### src/rtl/hazard_scoreboard_pkg.sv
// Shared pipeline definitions for the ID-stage hazard scoreboard.
// Register index width, producer latency classes and default latencies.
package hazard_scoreboard_pkg;

    localparam int REG_W      = 5;
    localparam int MD_LAT_DEF = 4;
    localparam int LD_LAT_DEF = 1;

    typedef enum logic [1:0] {
        LAT_ALU    = 2'd0,
        LAT_LOAD   = 2'd1,
        LAT_MULDIV = 2'd2
    } latClass_e;

endpackage

### src/rtl/hazard_scoreboard_countdown.sv
// Single load/decrement countdown used per tracked register and for MUL/DIV.
// A load takes priority over the decrement in the same cycle.
module reg_countdown #(
    parameter int CW = 4
) (
    input  logic          clk,
    input  logic          rst_n,
    input  logic          load,
    input  logic [CW-1:0] loadVal,
    output logic [CW-1:0] count
);

    always_ff @(posedge clk or negedge rst_n) begin
        if (!rst_n) begin
            count <= '0;
        end else if (load) begin
            count <= loadVal;
        end else if (count != '0) begin
            count <= count - 1'b1;
        end
    end

endmodule

### src/rtl/hazard_scoreboard.sv
// Producer-side scoreboard: tracks in-flight writes and stalls ID when an
// operand is not yet forwardable, a WAW would reorder, or MUL/DIV is busy.
module hazard_scoreboard
    import hazard_scoreboard_pkg::*;
#(
    parameter int MD_LAT = MD_LAT_DEF,
    parameter int LD_LAT = LD_LAT_DEF,
    parameter int CW     = 4
) (
    input  logic             clk,
    input  logic             rst_n,
    input  logic             id_valid,
    input  logic             id_kill,
    input  logic [REG_W-1:0] id_rs,
    input  logic [REG_W-1:0] id_rt,
    input  logic             id_use_rs,
    input  logic             id_use_rt,
    input  logic [REG_W-1:0] id_write_reg,
    input  logic             id_RegWr,
    input  logic             id_MemRead,
    input  logic             id_muldiv,
    output logic             stall,
    output logic             bubble,
    output logic             md_busy,
    output logic [31:0]      pending
);

    logic [CW-1:0] cnt [32];
    logic [CW-1:0] mdCnt;
    logic [CW-1:0] lat;
    latClass_e     latClass;
    logic          rawHit;
    logic          wawHit;
    logic          mdHit;
    logic          issue;

    // MUL/DIV dominates when both class bits are set
    always_comb begin
        latClass = LAT_ALU;
        priority case (1'b1)
            id_muldiv:  latClass = LAT_MULDIV;
            id_MemRead: latClass = LAT_LOAD;
            default:    latClass = LAT_ALU;
        endcase
    end

    always_comb begin
        lat = '0;
        case (latClass)
            LAT_MULDIV: lat = CW'(MD_LAT);
            LAT_LOAD:   lat = CW'(LD_LAT);
            default:    lat = '0;
        endcase
    end

    assign rawHit = (id_use_rs && cnt[id_rs] != '0)
                 || (id_use_rt && cnt[id_rt] != '0);
    assign wawHit = id_RegWr && id_write_reg != '0
                 && cnt[id_write_reg] > lat;
    assign mdHit  = id_muldiv && mdCnt != '0;

    assign stall  = id_valid && !id_kill && (rawHit || wawHit || mdHit);
    assign bubble = stall;
    assign issue  = id_valid && !id_kill && !stall;

    assign cnt[0] = '0;

    for (genvar r = 1; r < 32; r++) begin : gReg
        reg_countdown #(.CW(CW)) uCnt (
            .clk     (clk),
            .rst_n   (rst_n),
            .load    (issue && id_RegWr && lat != '0
                      && id_write_reg == REG_W'(r)),
            .loadVal (lat),
            .count   (cnt[r])
        );
    end

    reg_countdown #(.CW(CW)) uMdCnt (
        .clk     (clk),
        .rst_n   (rst_n),
        .load    (issue && id_muldiv),
        .loadVal (CW'(MD_LAT)),
        .count   (mdCnt)
    );

    assign md_busy = mdCnt != '0;

    always_comb begin
        pending = '0;
        for (int r = 0; r < 32; r++) begin
            pending[r] = cnt[r] != '0;
        end
    end

endmodule

### config.mk
export PLATFORM = ihp-sg13g2
export DESIGN_NAME = hazard_scoreboard
export DESIGN_NICKNAME = d
export VERILOG_FILES = /design/src/rtl/hazard_scoreboard_pkg.sv /design/src/rtl/hazard_scoreboard_countdown.sv /design/src/rtl/hazard_scoreboard.sv
export SDC_FILE = /design/constraint.sdc
export NUM_CORES = 1
export LEC_CHECK = 0
export BUFFER_PORTS_ARGS = -buffer_cell sg13g2_buf_2
export CORE_MARGIN = 20
export CORE_UTILIZATION = 55
export DETAILED_ROUTE_END_ITERATION = 10
export PLACE_DENSITY_LB_ADDON = 0.12
export SYNTH_ARGS = -nofsm -noshare
export SYNTH_HDL_FRONTEND = slang
export SYNTH_SLANG_ARGS = --single-unit
### constraint.sdc
create_clock -name clk -period 2.4 [get_ports clk]
set_input_delay 0.24 -clock clk [delete_from_list [all_inputs] [get_ports clk]]
set_output_delay 0.24 -clock clk [all_outputs]
set_load 0.01 [all_outputs]
### ihp-sg13g2_excerpts/config.mk
# Some lines of ihp-sg13g2/config.mk
# A value set with ?= is a default, which the design's own settings replace.
export DONT_USE_CELLS += \
sg13g2_lgcp_1 \
sg13g2_sighold \
sg13g2_slgcp_1 \
sg13g2_dfrbp_2
export MIN_ROUTING_LAYER    ?= Metal2
export MAX_ROUTING_LAYER    ?= Metal5
### ihp-sg13g2_excerpts/tech.lef
# Some lines of ihp-sg13g2/lef/sg13g2_tech.lef
LAYER Metal1
  TYPE ROUTING ;
  DIRECTION HORIZONTAL ;
  PITCH 0.42 ;
  WIDTH 0.16 ;
END Metal1
LAYER Metal2
  TYPE ROUTING ;
  DIRECTION VERTICAL ;
  PITCH 0.48 ;
  WIDTH 0.20 ;
END Metal2
LAYER Metal3
  TYPE ROUTING ;
  DIRECTION HORIZONTAL ;
  PITCH 0.42 ;
  WIDTH 0.20 ;
END Metal3
LAYER Metal4
  TYPE ROUTING ;
  DIRECTION VERTICAL ;
  PITCH 0.48 ;
  WIDTH 0.20 ;
END Metal4
LAYER Metal5
  TYPE ROUTING ;
  DIRECTION HORIZONTAL ;
  PITCH 0.42 ;
  WIDTH 0.20 ;
END Metal5
# Some lines of ihp-sg13g2/lef/sg13g2_stdcell.lef
SITE CoreSite
  CLASS CORE ;
  SIZE 0.48 BY 3.78 ;
END CoreSite
### ihp-sg13g2_excerpts/setRC.tcl
# Some lines of ihp-sg13g2/setRC.tcl
# kohm/um and pF/um, for estimates until the routed wires are extracted.
set_layer_rc -layer Metal2 -resistance 2.53519E-03 -capacitance 1.69121E-04
set_layer_rc -layer Metal3 -resistance 1.54329E-03 -capacitance 1.82832E-04
set_layer_rc -layer Metal4 -resistance 6.31424E-04 -capacitance 1.66454E-04
set_layer_rc -layer Metal5 -resistance 6.84051E-04 -capacitance 8.57431E-05
set_wire_rc -signal -resistance 2.07259E-03 -capacitance 1.73072E-04
set_wire_rc -clock -resistance 2.48603E-03 -capacitance 1.44812E-04
### ihp-sg13g2_excerpts/cells.lib
/* Excerpt of the cell library that the flow read, with its values unchanged. It holds, for a
   selection of cell families, the type with the most total area after synthesis of the first run.
   Some cells of the worst setup path after layout of the first run are included. Delay tables are
   given for some arcs of that path, cut to the rows and columns near its slews and loads. Where
   several tables fit an arc's edges, the slowest sets its delay; tables that set no delay on this
   path are left out. Other cells, attributes and tables are omitted. */
/* ihp-sg13g2/lib/sg13g2_stdcell_typ_1p20V_25C.lib */
library (sg13g2_stdcell_typ_1p20V_25C) {
  delay_model : table_lookup;
  capacitive_load_unit (1,pf);
  leakage_power_unit : "1pW";
  time_unit : "1ns";
  voltage_unit : "1V";
  input_threshold_pct_fall : 50;
  input_threshold_pct_rise : 50;
  nom_temperature : 25;
  nom_voltage : 1.2;
  output_threshold_pct_fall : 50;
  output_threshold_pct_rise : 50;
  slew_lower_threshold_pct_fall : 20;
  slew_lower_threshold_pct_rise : 20;
  slew_upper_threshold_pct_fall : 80;
  slew_upper_threshold_pct_rise : 80;
  operating_conditions (sg13g2_stdcell_typ_1p20V_25C) {
    process : 1;
    temperature : 25;
    voltage : 1.2;
  }
  lu_table_template (TIMING_DELAY_7x7ds1) {
    variable_1 : input_net_transition;
    variable_2 : total_output_net_capacitance;
  }
  cell (sg13g2_a221oi_1) {
    area : 14.5152;
    pin (Y) {
      direction : "output";
      function : "!((A1*A2)+(B1*B2)+C1)";
      timing () {
        related_pin : "A1";
        timing_sense : negative_unate;
        timing_type : combinational;
        when : "(A2 * B1 * !B2 * !C1)";
        cell_rise (TIMING_DELAY_7x7ds1) {
          index_1 ("0.0186, 0.0966, 0.174");
          index_2 ("0.001, 0.0234");
          values ( \
            "0.10679, 0.30735", \
            "0.135137, 0.3378", \
            "0.154811, 0.360753" \
          );
        }
      }
    }
    pin (A1) {
      direction : "input";
      capacitance : 0.00296655;
    }
    pin (A2) {
      direction : "input";
      capacitance : 0.00300247;
    }
    pin (B1) {
      direction : "input";
      capacitance : 0.00292453;
    }
    pin (B2) {
      direction : "input";
      capacitance : 0.00302059;
    }
    pin (C1) {
      direction : "input";
      capacitance : 0.0028559;
    }
  }
  cell (sg13g2_and2_2) {
    area : 10.8864;
    pin (X) {
      direction : "output";
      function : "(A*B)";
      timing () {
        related_pin : "B";
        timing_sense : positive_unate;
        timing_type : combinational;
        cell_fall (TIMING_DELAY_7x7ds1) {
          index_1 ("0.0186, 0.0966, 0.174");
          index_2 ("0.001, 0.0468, 0.078");
          values ( \
            "0.074497, 0.139171, 0.174708", \
            "0.114146, 0.179688, 0.215261", \
            "0.142229, 0.209803, 0.245501" \
          );
        }
      }
    }
    pin (A) {
      direction : "input";
      capacitance : 0.00253864;
    }
    pin (B) {
      direction : "input";
      capacitance : 0.00255322;
    }
  }
  cell (sg13g2_buf_2) {
    area : 9.072;
    pin (X) {
      direction : "output";
      function : "A";
      timing () {
        related_pin : "A";
        timing_sense : positive_unate;
        timing_type : combinational;
        cell_fall (TIMING_DELAY_7x7ds1) {
          index_1 ("0.0186, 0.0966");
          index_2 ("0.001, 0.0468");
          values ( \
            "0.0610477, 0.122568", \
            "0.0973287, 0.160149" \
          );
        }
      }
    }
    pin (A) {
      direction : "input";
      capacitance : 0.00261926;
    }
  }
  cell (sg13g2_dfrbpq_1) {
    area : 48.9888;
    cell_leakage_power : 510.516;
    pin (Q) {
      direction : "output";
      function : "IQ";
      timing () {
        related_pin : "CLK";
        timing_sense : non_unate;
        timing_type : rising_edge;
        cell_fall (TIMING_DELAY_7x7ds1) {
          index_1 ("0.0186, 0.0966, 0.174");
          index_2 ("0.001, 0.0234");
          values ( \
            "0.154285, 0.209118", \
            "0.191894, 0.246853", \
            "0.217177, 0.272107" \
          );
        }
      }
    }
    pin (CLK) {
      direction : "input";
      capacitance : 0.00276968;
    }
    pin (D) {
      direction : "input";
      capacitance : 0.00141962;
    }
    pin (RESET_B) {
      direction : "input";
      capacitance : 0.00508666;
    }
    ff (IQ,IQN) {
      clear : "RESET_B'";
      clocked_on : "CLK";
      next_state : "D";
    }
  }
  cell (sg13g2_mux4_1) {
    area : 38.1024;
    cell_leakage_power : 464.975;
    pin (X) {
      direction : "output";
      function : "(A0*(!S0*!S1))+(A1*(S0*!S1))+(A2*(!S0*S1))+(A3*(S0*S1))";
    }
    pin (A0) {
      direction : "input";
      capacitance : 0.0027824;
    }
    pin (A1) {
      direction : "input";
      capacitance : 0.00275974;
    }
    pin (A2) {
      direction : "input";
      capacitance : 0.00278105;
    }
    pin (A3) {
      direction : "input";
      capacitance : 0.00284281;
    }
    pin (S0) {
      direction : "input";
      capacitance : 0.00824878;
    }
    pin (S1) {
      direction : "input";
      capacitance : 0.00501805;
    }
  }
  cell (sg13g2_nand2_1) {
    area : 7.2576;
    cell_leakage_power : 81.2456;
    pin (Y) {
      direction : "output";
      function : "!(A*B)";
    }
    pin (A) {
      direction : "input";
      capacitance : 0.00288593;
    }
    pin (B) {
      direction : "input";
      capacitance : 0.00297812;
    }
  }
  cell (sg13g2_nand2_2) {
    area : 10.8864;
    pin (Y) {
      direction : "output";
      function : "!(A*B)";
      timing () {
        related_pin : "B";
        timing_sense : negative_unate;
        timing_type : combinational;
        cell_fall (TIMING_DELAY_7x7ds1) {
          index_1 ("0.0186, 0.0966");
          index_2 ("0.001, 0.0468");
          values ( \
            "0.0335398, 0.133185", \
            "0.0573555, 0.170153" \
          );
        }
      }
    }
    pin (A) {
      direction : "input";
      capacitance : 0.00559162;
    }
    pin (B) {
      direction : "input";
      capacitance : 0.00571313;
    }
  }
  cell (sg13g2_nor2_1) {
    area : 7.2576;
    cell_leakage_power : 82.9235;
    pin (Y) {
      direction : "output";
      function : "!(A+B)";
    }
    pin (A) {
      direction : "input";
      capacitance : 0.00304068;
    }
    pin (B) {
      direction : "input";
      capacitance : 0.00291906;
    }
  }
  cell (sg13g2_nor4_1) {
    area : 10.8864;
    pin (Y) {
      direction : "output";
      function : "!(A+B+C+D)";
      timing () {
        related_pin : "C";
        timing_sense : negative_unate;
        timing_type : combinational;
        cell_rise (TIMING_DELAY_7x7ds1) {
          index_1 ("0.0186, 0.0966");
          index_2 ("0.001, 0.0234");
          values ( \
            "0.0976314, 0.364548", \
            "0.121566, 0.390387" \
          );
        }
      }
    }
    pin (A) {
      direction : "input";
      capacitance : 0.00298675;
    }
    pin (B) {
      direction : "input";
      capacitance : 0.003003;
    }
    pin (C) {
      direction : "input";
      capacitance : 0.00297233;
    }
    pin (D) {
      direction : "input";
      capacitance : 0.00283259;
    }
  }
  cell (sg13g2_o21ai_1) {
    area : 9.072;
    cell_leakage_power : 126.64;
    pin (Y) {
      direction : "output";
      function : "!((A1+A2)*B1)";
    }
    pin (A1) {
      direction : "input";
      capacitance : 0.00337155;
    }
    pin (A2) {
      direction : "input";
      capacitance : 0.0033406;
    }
    pin (B1) {
      direction : "input";
      capacitance : 0.00320963;
    }
  }
  cell (sg13g2_or4_1) {
    area : 14.5152;
    pin (X) {
      direction : "output";
      function : "(A+B+C+D)";
      timing () {
        related_pin : "A";
        timing_sense : positive_unate;
        timing_type : combinational;
        cell_fall (TIMING_DELAY_7x7ds1) {
          index_1 ("0.0186, 0.0966, 0.174");
          index_2 ("0.0234, 0.039");
          values ( \
            "0.273292, 0.314355", \
            "0.299456, 0.341238", \
            "0.318971, 0.360401" \
          );
        }
      }
    }
    pin (A) {
      direction : "input";
      capacitance : 0.00258785;
    }
    pin (B) {
      direction : "input";
      capacitance : 0.00249715;
    }
    pin (C) {
      direction : "input";
      capacitance : 0.00246439;
    }
    pin (D) {
      direction : "input";
      capacitance : 0.00238229;
    }
  }
}
# == Yosys cells after proc, flatten, opt, wreduce, memory -nomap -nowiden ==
# Cells that the tools add are included.
# op_classes
addsub,32
order_cmp,4
n_reduce_logical,115
n_eq_ne,33
n_mux,76
n_bitwise,3
# ops
op,n
$mux W4,70
$reduce_bool A4 Y1,35
$sub A4 B1 Y4 const B,32
$eq A5 B5 Y1 const B,16
$reduce_bool A2 Y1,32
$bmux W4 S5,3
$logic_and A1 B1 Y1,42
$eq A5 B4 Y1 const B,8
$eq A5 B3 Y1 const B,4
$ge A6 B6 Y1 const B,3
$not A5 Y6,3
$eq A5 B2 Y1 const B,2
$pmux W3 S2,1
$eq A5 B1 Y1 const B,1
$reduce_bool A5 Y1,1
$gt A4 B4 Y1,1
$logic_or A1 B1 Y1,3
$eq A2 B1 Y1 const B,1
$eq A2 B2 Y1 const B,1
$logic_not A1 Y1,2
$mux W2,1
$mux W1,1
# totals
word_cells,295
input_bits,24
out_inout_bits,35
regBits,128

# == Logic depth before layout (Yosys ltp) ==
# Gate-level depths: netlist of the first run.
# depth
depth_word,16
mapped_depth,14
depth_no_buf,9

# == By module ==
# Synthesis of the first run repeated with hierarchy kept, for this count alone.
# hier_totals
cells_unflattened,945
hier_area_um2,16972.4
# modules_own_cells
module,instances,seq_area_each_um2,cells_per_inst,area_each_um2
reg_countdown,32,196.0,19,355.6
hazard_scoreboard,1,0.0,337,5593.6

# == Worst setup path after synthesis of the first run ==
# OpenSTA, ideal clock, no wires.
# synth_timing
path_type,input-to-reg
start,input id_write_reg[0]
end,register gReg[25].uCnt.count[0]
slack_ps,365
path_buffers,5
setup_ps,118
cell_stages,13
t_required_ps,2282
arrival_time_ps,1917
path_cell_list,buf_2 -> buf_4 -> buf_4 -> mux4_1 -> a221oi_1 -> nor2_1 -> o21ai_1 -> or3_2 -> and4_1 -> buf_4 -> buf_4 -> nand4_1 -> mux2_1
# synth_via
elab_chain_len,15
word_cells_on_any_way,19
classes_between,order compare: 1; eq/ne: 1; mux: 4; bitwise: 1; reduce/logical: 12
# synth_lines
item,line,source
start: declaration,hazard_scoreboard.sv:18,"input logic [REG_W-1:0] id_write_reg,"
$not A5 Y6 (not written as such),hazard_scoreboard.sv:59,&& cnt[id_write_reg] > lat;
$bmux W4 S5,hazard_scoreboard.sv:59,
$mux W4 (not written as such) (2 in series),hazard_scoreboard.sv:59,
$gt A4 B4 Y1,hazard_scoreboard.sv:59,
$logic_and A1 B1 Y1,hazard_scoreboard.sv:59,
$logic_or A1 B1 Y1 (2 in series),hazard_scoreboard.sv:62,assign stall = id_valid && !id_kill && (rawHit || wawHit || mdHit);
$logic_and A1 B1 Y1,hazard_scoreboard.sv:62,
$logic_not A1 Y1,hazard_scoreboard.sv:64,assign issue = id_valid && !id_kill && !stall;
$logic_and A1 B1 Y1,hazard_scoreboard.sv:64,
$logic_and A1 B1 Y1 (2 in series),hazard_scoreboard.sv:72,.load (issue && id_RegWr && lat != '0
$logic_and A1 B1 Y1 (*),hazard_scoreboard.sv:73,"&& id_write_reg == REG_W'(r)),"
$mux W4 / $reduce_bool A2 Y1 (equally long branches),--,
end signal: assignment,hazard_scoreboard_countdown.sv:17,count <= loadVal;
end signal: assignment,hazard_scoreboard_countdown.sv:19,count <= count - 1'b1;
end: declaration,hazard_scoreboard_countdown.sv:10,output logic [CW-1:0] count
# Mark *: on every way between the ends. The rest lies on a longest branch, timed or not. The select of a mux whose other input is x is not followed.
# A chain may end at the register's enable or synchronous reset.

# == Worst setup path after layout of the first run ==
# layout_timing
start,register gReg[14].uCnt.count[2]
end,output bubble
# layout_via
elab_chain_len,9
word_cells_on_any_way,19
classes_between,order compare: 1; mux: 9; reduce/logical: 9
# layout_lines
item,line,source
start: declaration,hazard_scoreboard_countdown.sv:10,
start signal: assignment,hazard_scoreboard_countdown.sv:17,
start signal: assignment,hazard_scoreboard_countdown.sv:19,
branches (longest 6 deep; another with $gt A4 B4 Y1),--,
$logic_or A1 B1 Y1 (*) (2 in series),hazard_scoreboard.sv:62,
$logic_and A1 B1 Y1 (*),hazard_scoreboard.sv:62,
end: declaration,hazard_scoreboard.sv:23,"output logic bubble,"
# Mark *: on every way between the ends. The select of a mux whose other input is x is not followed.

# == The excerpt's cells in the synthesized netlist of the first run ==
# synth_cells_by_type
cell_type,n,area_um2
dfrbpq_1,128,6270.6
mux4_1,39,1486.0
o21ai_1,73,662.3
nor2_1,89,645.9
nand2_1,75,544.3
buf_2,24,217.7
nor4_1,18,196.0
a221oi_1,10,145.2
or4_1,5,72.6
types not in the excerpt (28),499,5385.7
all cells,960,15626.2

# == Slew, load and delay along the final worst setup path of the first run ==
# Loads are pin plus wire capacitance. Wire resistance can move a delay away from a plain table lookup.
# layout_launch
path_type,reg-to-output
launch_clk_at_ns,0.3693
# layout_arcs
cell_type,arc,edges,input_wire_delay_ns,input_slew_ns,fanout,load_cap_pF,cell_delay_ns,t_out_ns
dfrbpq_1,CLK -> Q,rise -> fall,0.0000,0.0250,4,0.0197,0.2030,0.5722
or4_1,A -> X,fall -> fall,0.0003,0.0682,3,0.0279,0.3016,0.8742
mux2_1,A1 -> X,fall -> fall,0.0006,0.1169,1,0.0207,0.2016,1.0763
and2_1,B -> X,fall -> fall,0.0006,0.0901,1,0.0038,0.1015,1.1784
nor4_1,C -> Y,fall -> rise,0.0000,0.0246,1,0.0046,0.1429,1.3214
o21ai_1,A2 -> Y,rise -> fall,0.0000,0.1404,1,0.0049,0.0898,1.4112
a221oi_1,A1 -> Y,fall -> rise,0.0000,0.0519,2,0.0101,0.2010,1.6122
buf_2,A -> X,rise -> rise,0.0001,0.1887,2,0.0178,0.1478,1.7601
buf_8,A -> X,rise -> rise,0.0004,0.0518,2,0.0143,0.0772,1.8377
nand2_2,B -> Y,rise -> fall,0.0002,0.0221,1,0.0066,0.0470,1.8848
and2_2,B -> X,fall -> fall,0.0001,0.0467,2,0.0266,0.1246,2.0096
buf_2,A -> X,fall -> fall,0.0008,0.0556,1,0.0144,0.0963,2.1066
# layout_capture
arrival_time_ns,2.1068
t_required_ns,2.1600
slack_ns,0.0532

==> results of run 1 <==
## worst paths after layout
| path | start | to |
|---|---|---|
| max | gReg[14].uCnt.count[2] | bubble |
| min | rst_n | gReg[5].uCnt.count[3] |
| max reg2reg | gReg[14].uCnt.count[2] | gReg[6].uCnt.count[0] |
| min reg2reg | uMdCnt.count[3] | uMdCnt.count[3] |
| max in group asynchronous | rst_n | gReg[11].uCnt.count[0] |
| min in group clk | id_write_reg[4] | gReg[22].uCnt.count[0] |
## cell families after synthesis
family / synth area share, %
AOI/OAI and AO/OA: 10.2
DFF: 40.1
muxes: 16.5
buffers and inverters: 9.94
and+or+nand+nor: 23.2
other: 0.0464
## Yosys cell counts, types with 4 or more instances
| cell type | number |
|---|---|
| or2_1 | 19 |
| a21oi_1 | 26 |
| nand3b_1 | 5 |
| buf_4 | 28 |
| nor2b_1 | 36 |
| and2_1 | 26 |
| nand2_1 | 75 |
| buf_2 | 24 |
| and3_1 | 4 |
| dfrbpq_1 | 128 |
| o21ai_1 | 73 |
| a22oi_1 | 32 |
| mux2_1 | 59 |
| nor4_2 | 9 |
| a221oi_1 | 10 |
| nor3_2 | 4 |
| buf_8 | 7 |
| nor4_1 | 18 |
| nand3_1 | 18 |
| nand2b_1 | 4 |
| buf_1 | 56 |
| nor2_1 | 89 |
| a21o_1 | 16 |
| nand4_1 | 34 |
| or4_1 | 5 |
| inv_1 | 63 |
| mux4_1 | 39 |
| nor3_1 | 41 |
## area by class of cell
cell class,count,area [sq um]
Clock buffer,49,1500
Sequential cell,128,6270
Fill cell,1349,9730
Tie cell,1,7.26
Inverter,65,357
Multi-Input combinational cell,651,7860
Timing Repair Buffer,172,1570
## metal layers
layer | GRT usage, % | vias up | routed length, um
Metal5 | 0.0571 | - | 76
Metal2 | 27.7 | 3757 | 18100
Metal4 | 0.969 | 7 | 2820
Metal1 | - | 3715 | -
Metal3 | 18.4 | 395 | 16700
## through the flow
stage                     power, mW  TNS, ns
final                          7.23        0
after global routing           7.46  -0.0656
after CTS                      7.20        0
after detailed placement       4.40        0
after global placement         4.37        0
after floorplan                4.06        0
## sequential cells by signal, indices dropped and copies added (netlist names)
register,cells
uMdCnt.count,4
gReg.uCnt.count,124
## power by group through the flow
stage / Combinational [mW] / Sequential, mW / Clock, mW
after floorplan: 0.863 / 3.20 / 0
after global placement: 1.06 / 3.31 / 0
after detailed placement: 1.08 / 3.32 / 0
after CTS: 1.10 / 3.30 / 2.79
after global routing: 1.23 / 3.32 / 2.91
final: 1.13 / 3.31 / 2.78
## repair_timing
item | 4_1_cts | 5_1_grt
setup buffers | 2 | 17
pin swaps | 3 | 12
resized for setup | 8 | 9
endpoints found under the setup margin | 2 | 54
==> metrics.md, run 1 <==
| Metric | Value |
|---|---|
| Status | `finished, violations left` |
| Violated checks | `fanout limit` |
| Combinational Power Share | `15.7%` |
| Worst-path clk slew | `approximately 0.020 ns` |
| DRT Pass-1 Iters | `4` |
| Final period utilization | `a little over nine tenths` |
| Vias in the first global route | `between 7k and 8k` |
| Hold WC Path Type | `in2async` |
| Drt first-iter violations | `742` |
| Worst-path cell chain | `or4_1 -> mux2_1 -> and2_1 -> nor4_1 -> o21ai_1 -> a221oi_1 -> buf_2 -> buf_8 -> nand2_2 -> and2_2 -> buf_2` |
| Antenna Violating Nets Remaining | `0` |
| Slowest CP cell | `or4_1` |
| Placer congestion estimate | `about 0.55` |
| H-tree depth | `5` |
| DRC | `0` |
| Peak Freq | `0.426 GHz` |
| Most used cell along the critical path | `buf_2` |
| Placed Cells incl. Taps | `998` |
| Register area share after synthesis | `40.1%` |
| GRT overflow | `0` |
| Synthesized cell area | `approximately 16,000 sq um` |
| Switching share of power | `a little over a fifth` |
| Largest net degree at the start of global routing | `17` |
| Tmin final | `between 2 and 2.5 ns` |
| Clk pwr share | `38.5%` |
| Global-route wire length before repair | `about 56,000 um` |
| Core Area | `27,300 sq um` |
| Syn Nets | `984` |
| Post-route cell area | `approximately 18,000 sq um` |
| Main flop type after synthesis | `dfrbpq_1` |
| Clk Tree Root Cell | `buf_8` |
| Commonest cells after routing, fill and taps aside | `dfrbpq_1, nor2_1, buf_1, nand2_1, o21ai_1` |
| Max Root-Sink Buffers | `3` |
| Final worst slack | `around 0.053 ns` |
| Post-synthesis register bit count | `128` |
| Final Non-Filler Cells | `about 1.1k` |
| Worst hold margin | `roughly 0.10 ns` |
| Reg2Reg Depth | `11` |
| CP delay by family, top | `simple AND/OR/NAND/NOR gates` |
| Die Y | `approximately 210 um` |
| Setup violators final | `0` |
| CP Max Fanout | `4` |
| Sequential Power Share | `45.8%` |
| Post-Place Worst Slack | `0.00625 ns` |
| Initial Utilization | `a little under three fifths` |
| CP bufs+invs | `3` |
| IO Pins | `59` |
| DP Area | `approximately 16,000 sq um` |
| P_sw | `roughly 1.6 mW` |
| Final hold viol count | `0` |
| Leakage | `~730 nW` |
| Synthesized instance count | `960` |
| Leading area contributor after synthesis | `dfrbpq_1` |
| RSZ-0062 raised after global routing | `yes` |
| Post-synth top area share | `40.1%` |
| CP Capture Type | `output pin` |
| Layout Nets | `1,092` |
| Final Util | `around 64%` |
| Pins Over Slew Limit | `0` |
| Wirelength per Cell | `roughly 35 um` |
| Mapped Avg Cell Area | `between 15 and 20 sq um` |
| Synth warnings | `1` |
| Row count | `43` |
| Clock Skew | `around 0.014 ns` |
| Port bufs | `57` |
| Sink Count | `about 130` |
| Detailed-placement wirelength estimate | `29,500 um` |
| Worst rel slew slack | `a little under nine tenths` |
| Register-to-register setup slack | `~0.080 ns` |
| Commonest non-fill, non-tap cell in the layout | `dfrbpq_1` |
| WP data arrival | `2.11 ns` |
| TritonCTS clock tree | `done` |
| Critical Path Max Stage Delay | `roughly 0.30 ns` |
| Vias per inst | `~7.4` |
| Slew @ Worst Pin | `0.362 ns` |
| Critical path data required time | `around 2.2 ns` |
| Maximum vdd ir drop | `around 4900 uV` |
| Die area | `about 43,000 sq um` |
| CTS hold repair buffers | `0` |
| Pint | `~5.6 mW` |
| Synth area leaders | `dfrbpq_1, mux4_1, mux2_1` |
| Clk Latency, worst-skew pair | `0.38 ns` |
| Overall Global Routing Usage | `between 10% and 20%` |
| Horiz. Die Dim | `between 200 and 250 um` |
| Vias | `roughly 8k` |
| Crit. path cell count | `11` |
| Tap Cells | `0` |
| Total Routed Length | `between 30,000 and 40,000 um` |
| CTS Buf Count | `approximately 50` |
| Critical Path Source Type | `register` |
| Power Dens Cells | `roughly 400 nW/um^2` |
| Fraction of layout cells with a size suffix above 1 | `~15%` |
| Layout overhead on the synthesized area | `12.4%` |
| Critical path type | `reg2out` |
| Initial antenna violation count | `0` |
| Synth cell types | `37` |
| Max Cap Viol | `0` |
| Antenna cells | `0` |
| Max-fanout violation count | `1` |
Power figures use the tool's default switching activity.
==> run 2, diff against run 1 <==
--- a/config.mk
+++ b/config.mk
@@ -6,10 +6,11 @@
 export NUM_CORES = 1
 export LEC_CHECK = 0
 export BUFFER_PORTS_ARGS = -buffer_cell sg13g2_buf_2
-export CORE_MARGIN = 20
+export CORE_MARGIN = 24
 export CORE_UTILIZATION = 55
 export DETAILED_ROUTE_END_ITERATION = 10
 export PLACE_DENSITY_LB_ADDON = 0.12
 export SYNTH_ARGS = -nofsm -noshare
 export SYNTH_HDL_FRONTEND = slang
 export SYNTH_SLANG_ARGS = --single-unit
+export TNS_END_PERCENT = 1
==> metrics.md, run 2 (synthesis gave the netlist of run 1 again) <==
| Metric | Value |
|---|---|
| Layout overhead on the synthesized area | `10.5%` |
| Row count | `43 (unchanged)` |
| Placed Cells incl. Taps | `998 (unchanged)` |
| Leakage | `740 nW (+1.7%)` |
| Port bufs | `57 (unchanged)` |
| Slowest CP cell | `or4_2` |
| Worst hold margin | `0.146 ns (+0.0460 ns)` |
| Vias per inst | `7.40 (+0.21%)` |
| Final Util | `63.1% (-1.3 points)` |
| Post-Route Setup TNS | `0 ns (unchanged)` |
| Critical path data required time | `2.65 ns (+0.49 ns)` |
| Fillers | `1,401 (+3.9%)` |
| Antenna cells | `0 (unchanged)` |
| Final hold viol count | `0 (unchanged)` |
| TritonCTS clock tree | `done` |
| Die area | `46,900 sq um (+7.8%)` |
| Final period utilization | `94.9% (-2.9 points)` |
| H-tree depth | `5 (unchanged)` |
| Tmin final | `2.28 ns (-0.0693 ns)` |
| Crit. path cell count | `10 (-1)` |
| Detailed-placement wirelength estimate | `29,400 um (-0.42%)` |
| Violated checks | `fanout limit` |
| Peak Freq | `0.439 GHz (+3.0%)` |
| Power Dens Cells | `415 nW/um^2 (+0.91%)` |
| Fraction of layout cells with a size suffix above 1 | `13.9% (-1.4 points)` |
| Layout Nets | `1,073 (-1.7%)` |
| Critical Path Max Stage Delay | `0.28 ns (-0.02 ns)` |
| Register-to-register setup slack | `0.12 ns (+0.04 ns)` |
| Drt first-iter violations | `544 (-27%)` |
| Status | `finished, violations left` |
| Setup violators final | `0 (unchanged)` |
| Clock Skew | `0.00590 ns (-0.00791 ns)` |
| Largest net degree at the start of global routing | `17 (unchanged)` |
| Multi-input logic area | `7810 sq um (-0.65%)` |
| CP Capture Type | `register` |
| Pins Over Slew Limit | `0 (unchanged)` |
| Max Root-Sink Buffers | `3 (unchanged)` |
| CP startpoint | `gReg[27].uCnt.count[2]` |
| DRC | `0 (unchanged)` |
| CTS hold repair buffers | `0 (unchanged)` |
| Sink Count | `128 (unchanged)` |
| CTS Buf Count | `49 (unchanged)` |
| Overall Global Routing Usage | `10.5% (-1.1 points)` |
| DRT Pass-1 Iters | `5 (+1)` |
| Core Area | `27,400 sq um (+0.29%)` |
| Largest register FFs | `124 (unchanged)` |
| RSZ-0062 raised after global routing | `yes` |
| Commonest non-fill, non-tap cell in the layout | `dfrbpq_1` |
| Initial antenna violation count | `0 (unchanged)` |
| Worst r2r src | `gReg[27].uCnt.count[2]` |
| WP data arrival | `2.53 ns (+0.42 ns)` |
| Antenna Violating Nets Remaining | `0 (unchanged)` |
| Critical path type | `reg2reg` |
| Biggest registers after layout | `gReg.uCnt.count (124), uMdCnt.count (4)` |
| CTS resizes | `0 (-8)` |
| Reg2reg end | `gReg[27].uCnt.count[0]` |
| Max Cap Viol | `0 (unchanged)` |
| Clk Tree Root Cell | `buf_8` |
| Maximum vdd ir drop | `4640 uV (-6.2%)` |
| Post-route cell area | `17,300 sq um (-1.7%)` |
| Critical Path Source Type | `register` |
| Critical Path End | `gReg[27].uCnt.count[0]` |
| Worst-path clk slew | `0.02 ns (about the same)` |
| CP bufs+invs | `1 (-2)` |
| Final Non-Filler Cells | `1,047 (-1.8%)` |
| Reg2Reg Depth | `10 (-1)` |
| Clk Latency, worst-skew pair | `0.37 ns (about the same)` |
| Setup repair bufs after CTS | `0 (-2)` |
| Vias in the first global route | `7,631 (+0.71%)` |
| Commonest cells after routing, fill and taps aside | `dfrbpq_1, nor2_1, buf_1, nand2_1, o21ai_1` |
| Total Routed Length | `37,300 um (-0.98%)` |
| Die Y | `217 um (+3.8%)` |
| Hold WC Path Type | `in2async` |
| Tap Cells | `0 (unchanged)` |
| Slew @ Worst Pin | `0.400 ns (+0.0380 ns)` |
| Horiz. Die Dim | `217 um (+3.8%)` |
| Worst-path cell chain | `or4_2 -> mux4_1 -> a221oi_1 -> a221oi_1 -> a21o_1 -> a221oi_1 -> and4_1 -> buf_1 -> nand4_1 -> mux2_1` |
| CP delay by family, top | `simple AND/OR/NAND/NOR gates` |
| Vias | `7,750 (-1.6%)` |
| Largest register by flop count | `gReg.uCnt.count` |
| Sequential cell area | `6270 sq um (unchanged)` |
| IO Pins | `59 (unchanged)` |
| DP Area | `15,700 sq um (-0.26%)` |
| CP Max Fanout | `7 (+3)` |
| Max-fanout violation count | `1 (unchanged)` |
| Most used cell along the critical path | `a221oi_1` |
| Wirelength per Cell | `35.6 um (+0.82%)` |
| Initial Utilization | `57.1% (-0.16 points)` |
| Global-route wire length before repair | `56,600 um (+1.6%)` |
| Placer congestion estimate | `0.575 (+5.1%)` |
| Worst rel slew slack | `84.0% (-1.5 points)` |
| GRT overflow | `0 (unchanged)` |
-- run 2: changes by cell type in the layout (fill, tap and decap cells not counted), sizes merged --
cell  change
buf      -19
-- run 2: power by group --
part | internal, mW | switching (mW)
clock | 1.97 | 0.803
combinational | 0.492 | 0.580
sequential | 3.14 | 0.180
total | 5.61 | 1.56
-- run 2: layout make-up --
cell class | count | area share, %
multi-input cells | 651 | 45.2
flip-flops and latches | 128 | 36.3
clock buffers | 49 | 8.71
repair buffers | 153 | 7.65
tie cells | 1 | 0.0420
inverters | 65 | 2.07
-- run 2: metal layers --
metal / vias to the layer above / wire length, um / global-route usage [%]
Metal1: 3691 / - / -
Metal2: 3742 / 18200 / 25.9
Metal3: 311 / 16800 / 16.6
Metal4: 6 / 2150 / 0.343
Metal5: - / 82 / 0
-- run 2: worst min-delay path by stage --
stage                                start                     end  slack, ns  cells past startpoint
floorplan                  uMdCnt.count[3]         uMdCnt.count[3]       0.27                      1
global placement           uMdCnt.count[3]         uMdCnt.count[3]       0.28                      1
detailed placement  gReg[13].uCnt.count[3]  gReg[13].uCnt.count[3]       0.31                      2
CTS                                  rst_n   gReg[6].uCnt.count[3]       0.14                      1
global route                         rst_n   gReg[7].uCnt.count[3]       0.14                      1
finish                               rst_n   gReg[7].uCnt.count[3]       0.15                      1
-- run 2: stage by stage --
stage | setup slack [ns] | power, mW
floorplan | 0.365 | 4.06
global placement | -0.0878 | 4.36
detailed placement | -0.156 | 4.40
CTS | 0.0412 | 7.17
global route | 0.00610 | 7.40
finish | 0.122 | 7.17
==> run 3, diff against run 2 <==
==> constraint.sdc (replaced) <==
create_clock -name clk -period 2.41 [get_ports clk]
set_input_delay 0.241 -clock clk [delete_from_list [all_inputs] [get_ports clk]]
set_output_delay 0.241 -clock clk [all_outputs]
set_load 0.01 [all_outputs]
==> metrics.md, run 3 (synthesis gave the netlist of run 1 again) <==
| Metric | Value |
|---|---|
| Fraction of layout cells with a size suffix above 1 | `14.0% (+0.053 points)` |
| Reg2Reg Depth | `10 (unchanged)` |
| Sequential cell area | `6270 sq um (unchanged)` |
| IO Pins | `59 (unchanged)` |
| Max Root-Sink Buffers | `3 (unchanged)` |
| Sink Count | `128 (unchanged)` |
| Initial Utilization | `57.1% (unchanged)` |
| Antenna Violating Nets Remaining | `0 (unchanged)` |
| Multi-input logic area | `7820 sq um (+0.12%)` |
| Violated checks | `fanout limit` |
| Critical Path Max Stage Delay | `0.35 ns (+0.07 ns)` |
| Vias | `7,698 (-0.67%)` |
| DRC | `0 (unchanged)` |
| Setup violators final | `0 (unchanged)` |
| Most used cell along the critical path | `a21oi_1` |
| GRT overflow | `0 (unchanged)` |
| Final hold viol count | `0 (unchanged)` |
| Post-Route Setup TNS | `0 ns (unchanged)` |
| Status | `finished, violations left` |
| Placer congestion estimate | `0.551 (-4.2%)` |
| Vias per inst | `7.38 (-0.29%)` |
| Layout overhead on the synthesized area | `10.4%` |
| Largest net degree at the start of global routing | `17 (unchanged)` |
| CP Capture Type | `register` |
| H-tree depth | `5 (unchanged)` |
| Power Dens Cells | `414 nW/um^2 (-0.15%)` |
| Horiz. Die Dim | `217 um (unchanged)` |
| Post-Place Worst Slack | `-0.0635 ns (+0.0923 ns)` |
| Commonest cells after routing, fill and taps aside | `dfrbpq_1, nor2_1, buf_1, nand2_1, o21ai_1` |
| Slowest CP cell | `nor4_1` |
| CP Max Fanout | `7 (unchanged)` |
| Final Non-Filler Cells | `1,043 (-0.38%)` |
| Tap Cells | `0 (unchanged)` |
| Core Area | `27,400 sq um (unchanged)` |
| Worst-path cell chain | `nor4_1 -> mux4_1 -> a21oi_1 -> a21oi_1 -> o21ai_1 -> a221oi_1 -> and4_1 -> buf_1 -> nand4_1 -> mux2_1` |
| Final worst slack | `0.0747 ns (-0.0478 ns)` |
| Drt first-iter violations | `598 (+9.9%)` |
| Tmin final | `2.34 ns (+0.0578 ns)` |
| Layout Nets | `1,069 (-0.37%)` |
| Worst-path clk slew | `0.02 ns (about the same)` |
| DP Area | `15,700 sq um (-0.28%)` |
| Vias in the first global route | `7,607 (-0.31%)` |
| Critical path data required time | `2.66 ns (about the same)` |
| Peak Freq | `0.428 GHz (-2.5%)` |
| Post-route cell area | `17,200 sq um (-0.16%)` |
| Register-to-register setup slack | `0.07 ns (-0.05 ns)` |
| CTS Buf Count | `49 (unchanged)` |
| TritonCTS clock tree | `done` |
| Maximum vdd ir drop | `7360 uV (+58%)` |
| Worst hold margin | `0.114 ns (-0.0319 ns)` |
| Total Routed Length | `37,800 um (+1.3%)` |
| Slew @ Worst Pin | `0.359 ns (-0.0409 ns)` |
| Commonest non-fill, non-tap cell in the layout | `dfrbpq_1` |
| Row count | `43 (unchanged)` |
| Critical Path Source Type | `register` |
| Biggest registers after layout | `gReg.uCnt.count (124), uMdCnt.count (4)` |
| WP data arrival | `2.58 ns (+0.05 ns)` |
| Largest register FFs | `124 (unchanged)` |
| Max Cap Viol | `0 (unchanged)` |
| Max-fanout violation count | `1 (unchanged)` |
| Wirelength per Cell | `36.3 um (+1.7%)` |
| Worst rel slew slack | `85.7% (+1.6 points)` |
| Pins Over Slew Limit | `0 (unchanged)` |
| CP delay by family, top | `simple AND/OR/NAND/NOR gates` |
| Clk Tree Root Cell | `buf_8` |
| RSZ-0062 raised after global routing | `no` |
| CP startpoint | `gReg[4].uCnt.count[0]` |
| Critical path type | `reg2reg` |
| Reg2reg end | `gReg[5].uCnt.count[0]` |
| Leakage | `749 nW (+1.2%)` |
| Worst r2r src | `gReg[4].uCnt.count[0]` |
| Detailed-placement wirelength estimate | `29,500 um (+0.38%)` |
| Port bufs | `57 (unchanged)` |
| Hold WC Path Type | `in2async` |
| Initial antenna violation count | `0 (unchanged)` |
| Largest register by flop count | `gReg.uCnt.count` |
| Final period utilization | `96.9% (+2.0 points)` |
| Antenna cells | `0 (unchanged)` |
| Final Util | `63.0% (-0.099 points)` |
| Overall Global Routing Usage | `10.5% (+0.057 points)` |
| Clock Skew | `0.00481 ns (-0.00109 ns)` |
| Global-route wire length before repair | `56,800 um (+0.37%)` |
| CP bufs+invs | `1 (unchanged)` |
| Clk Latency, worst-skew pair | `0.37 ns (about the same)` |
| DRT Pass-1 Iters | `6 (+1)` |
| Placed Cells incl. Taps | `993 (-0.50%)` |
| Die area | `46,900 sq um (unchanged)` |
| Die Y | `217 um (unchanged)` |
| Total power | `7.15 mW (-0.30%)` |
| Fillers | `1,376 (-1.8%)` |
-- run 3: changes by cell type in the layout (fill, tap and decap cells not counted), sizes merged --
cell  change
buf       -4
-- run 3: area by class of cell --
type	count	share of cell area (%)
inverters	65	2.07
clock buffers	49	8.72
tie cells	1	0.0421
repair buffers	149	7.45
multi-input cells	651	45.3
flip-flops and latches	128	36.4
-- run 3: worst max-delay path by stage --
stage,to,slack (ns),depth (start not counted)
finish,gReg[5].uCnt.count[0],0.07,10
floorplan,gReg[25].uCnt.count[0],0.37,13
CTS,stall,0.07,10
detailed placement,gReg[6].uCnt.count[0],-0.06,13
global placement,gReg[8].uCnt.count[0],-0.03,13
global route,stall,0.0008,10
-- run 3: where the power goes --
part           total [mW]  switching, mW  internal [mW]
clock                2.78          0.814           1.96
sequential           3.30          0.175           3.13
combinational        1.07          0.576          0.489
total                7.15           1.57           5.58
-- run 3: metal layers --
metal | global-route usage, % | part of all wire, % | routed length (um) | up-vias
Metal1 | - | - | - | 3675
Metal2 | 25.7 | 48 | 18200 | 3667
Metal3 | 16.9 | 45 | 16900 | 344
Metal4 | 0.472 | 6.9 | 2600 | 12
Metal5 | 0 | 0.26 | 99 | -
-- run 3: repair_timing --
action | CTS | global route
setup endpoints to repair | 0 | 21
setup buffers | 0 | 1
hold buffers | 0 | 0
gates resized for setup | 0 | 6
-- run 3: worst register-to-register path, stage by stage, from the launching register on --
cell	delay, ns
dfrbpq_1	0.23
nor4_1	0.35
mux4_1	0.30
a21oi_1	0.08
a21oi_1	0.09
o21ai_1	0.06
a221oi_1	0.18
and4_1	0.29
buf_1	0.22
nand4_1	0.23
mux2_1	0.19
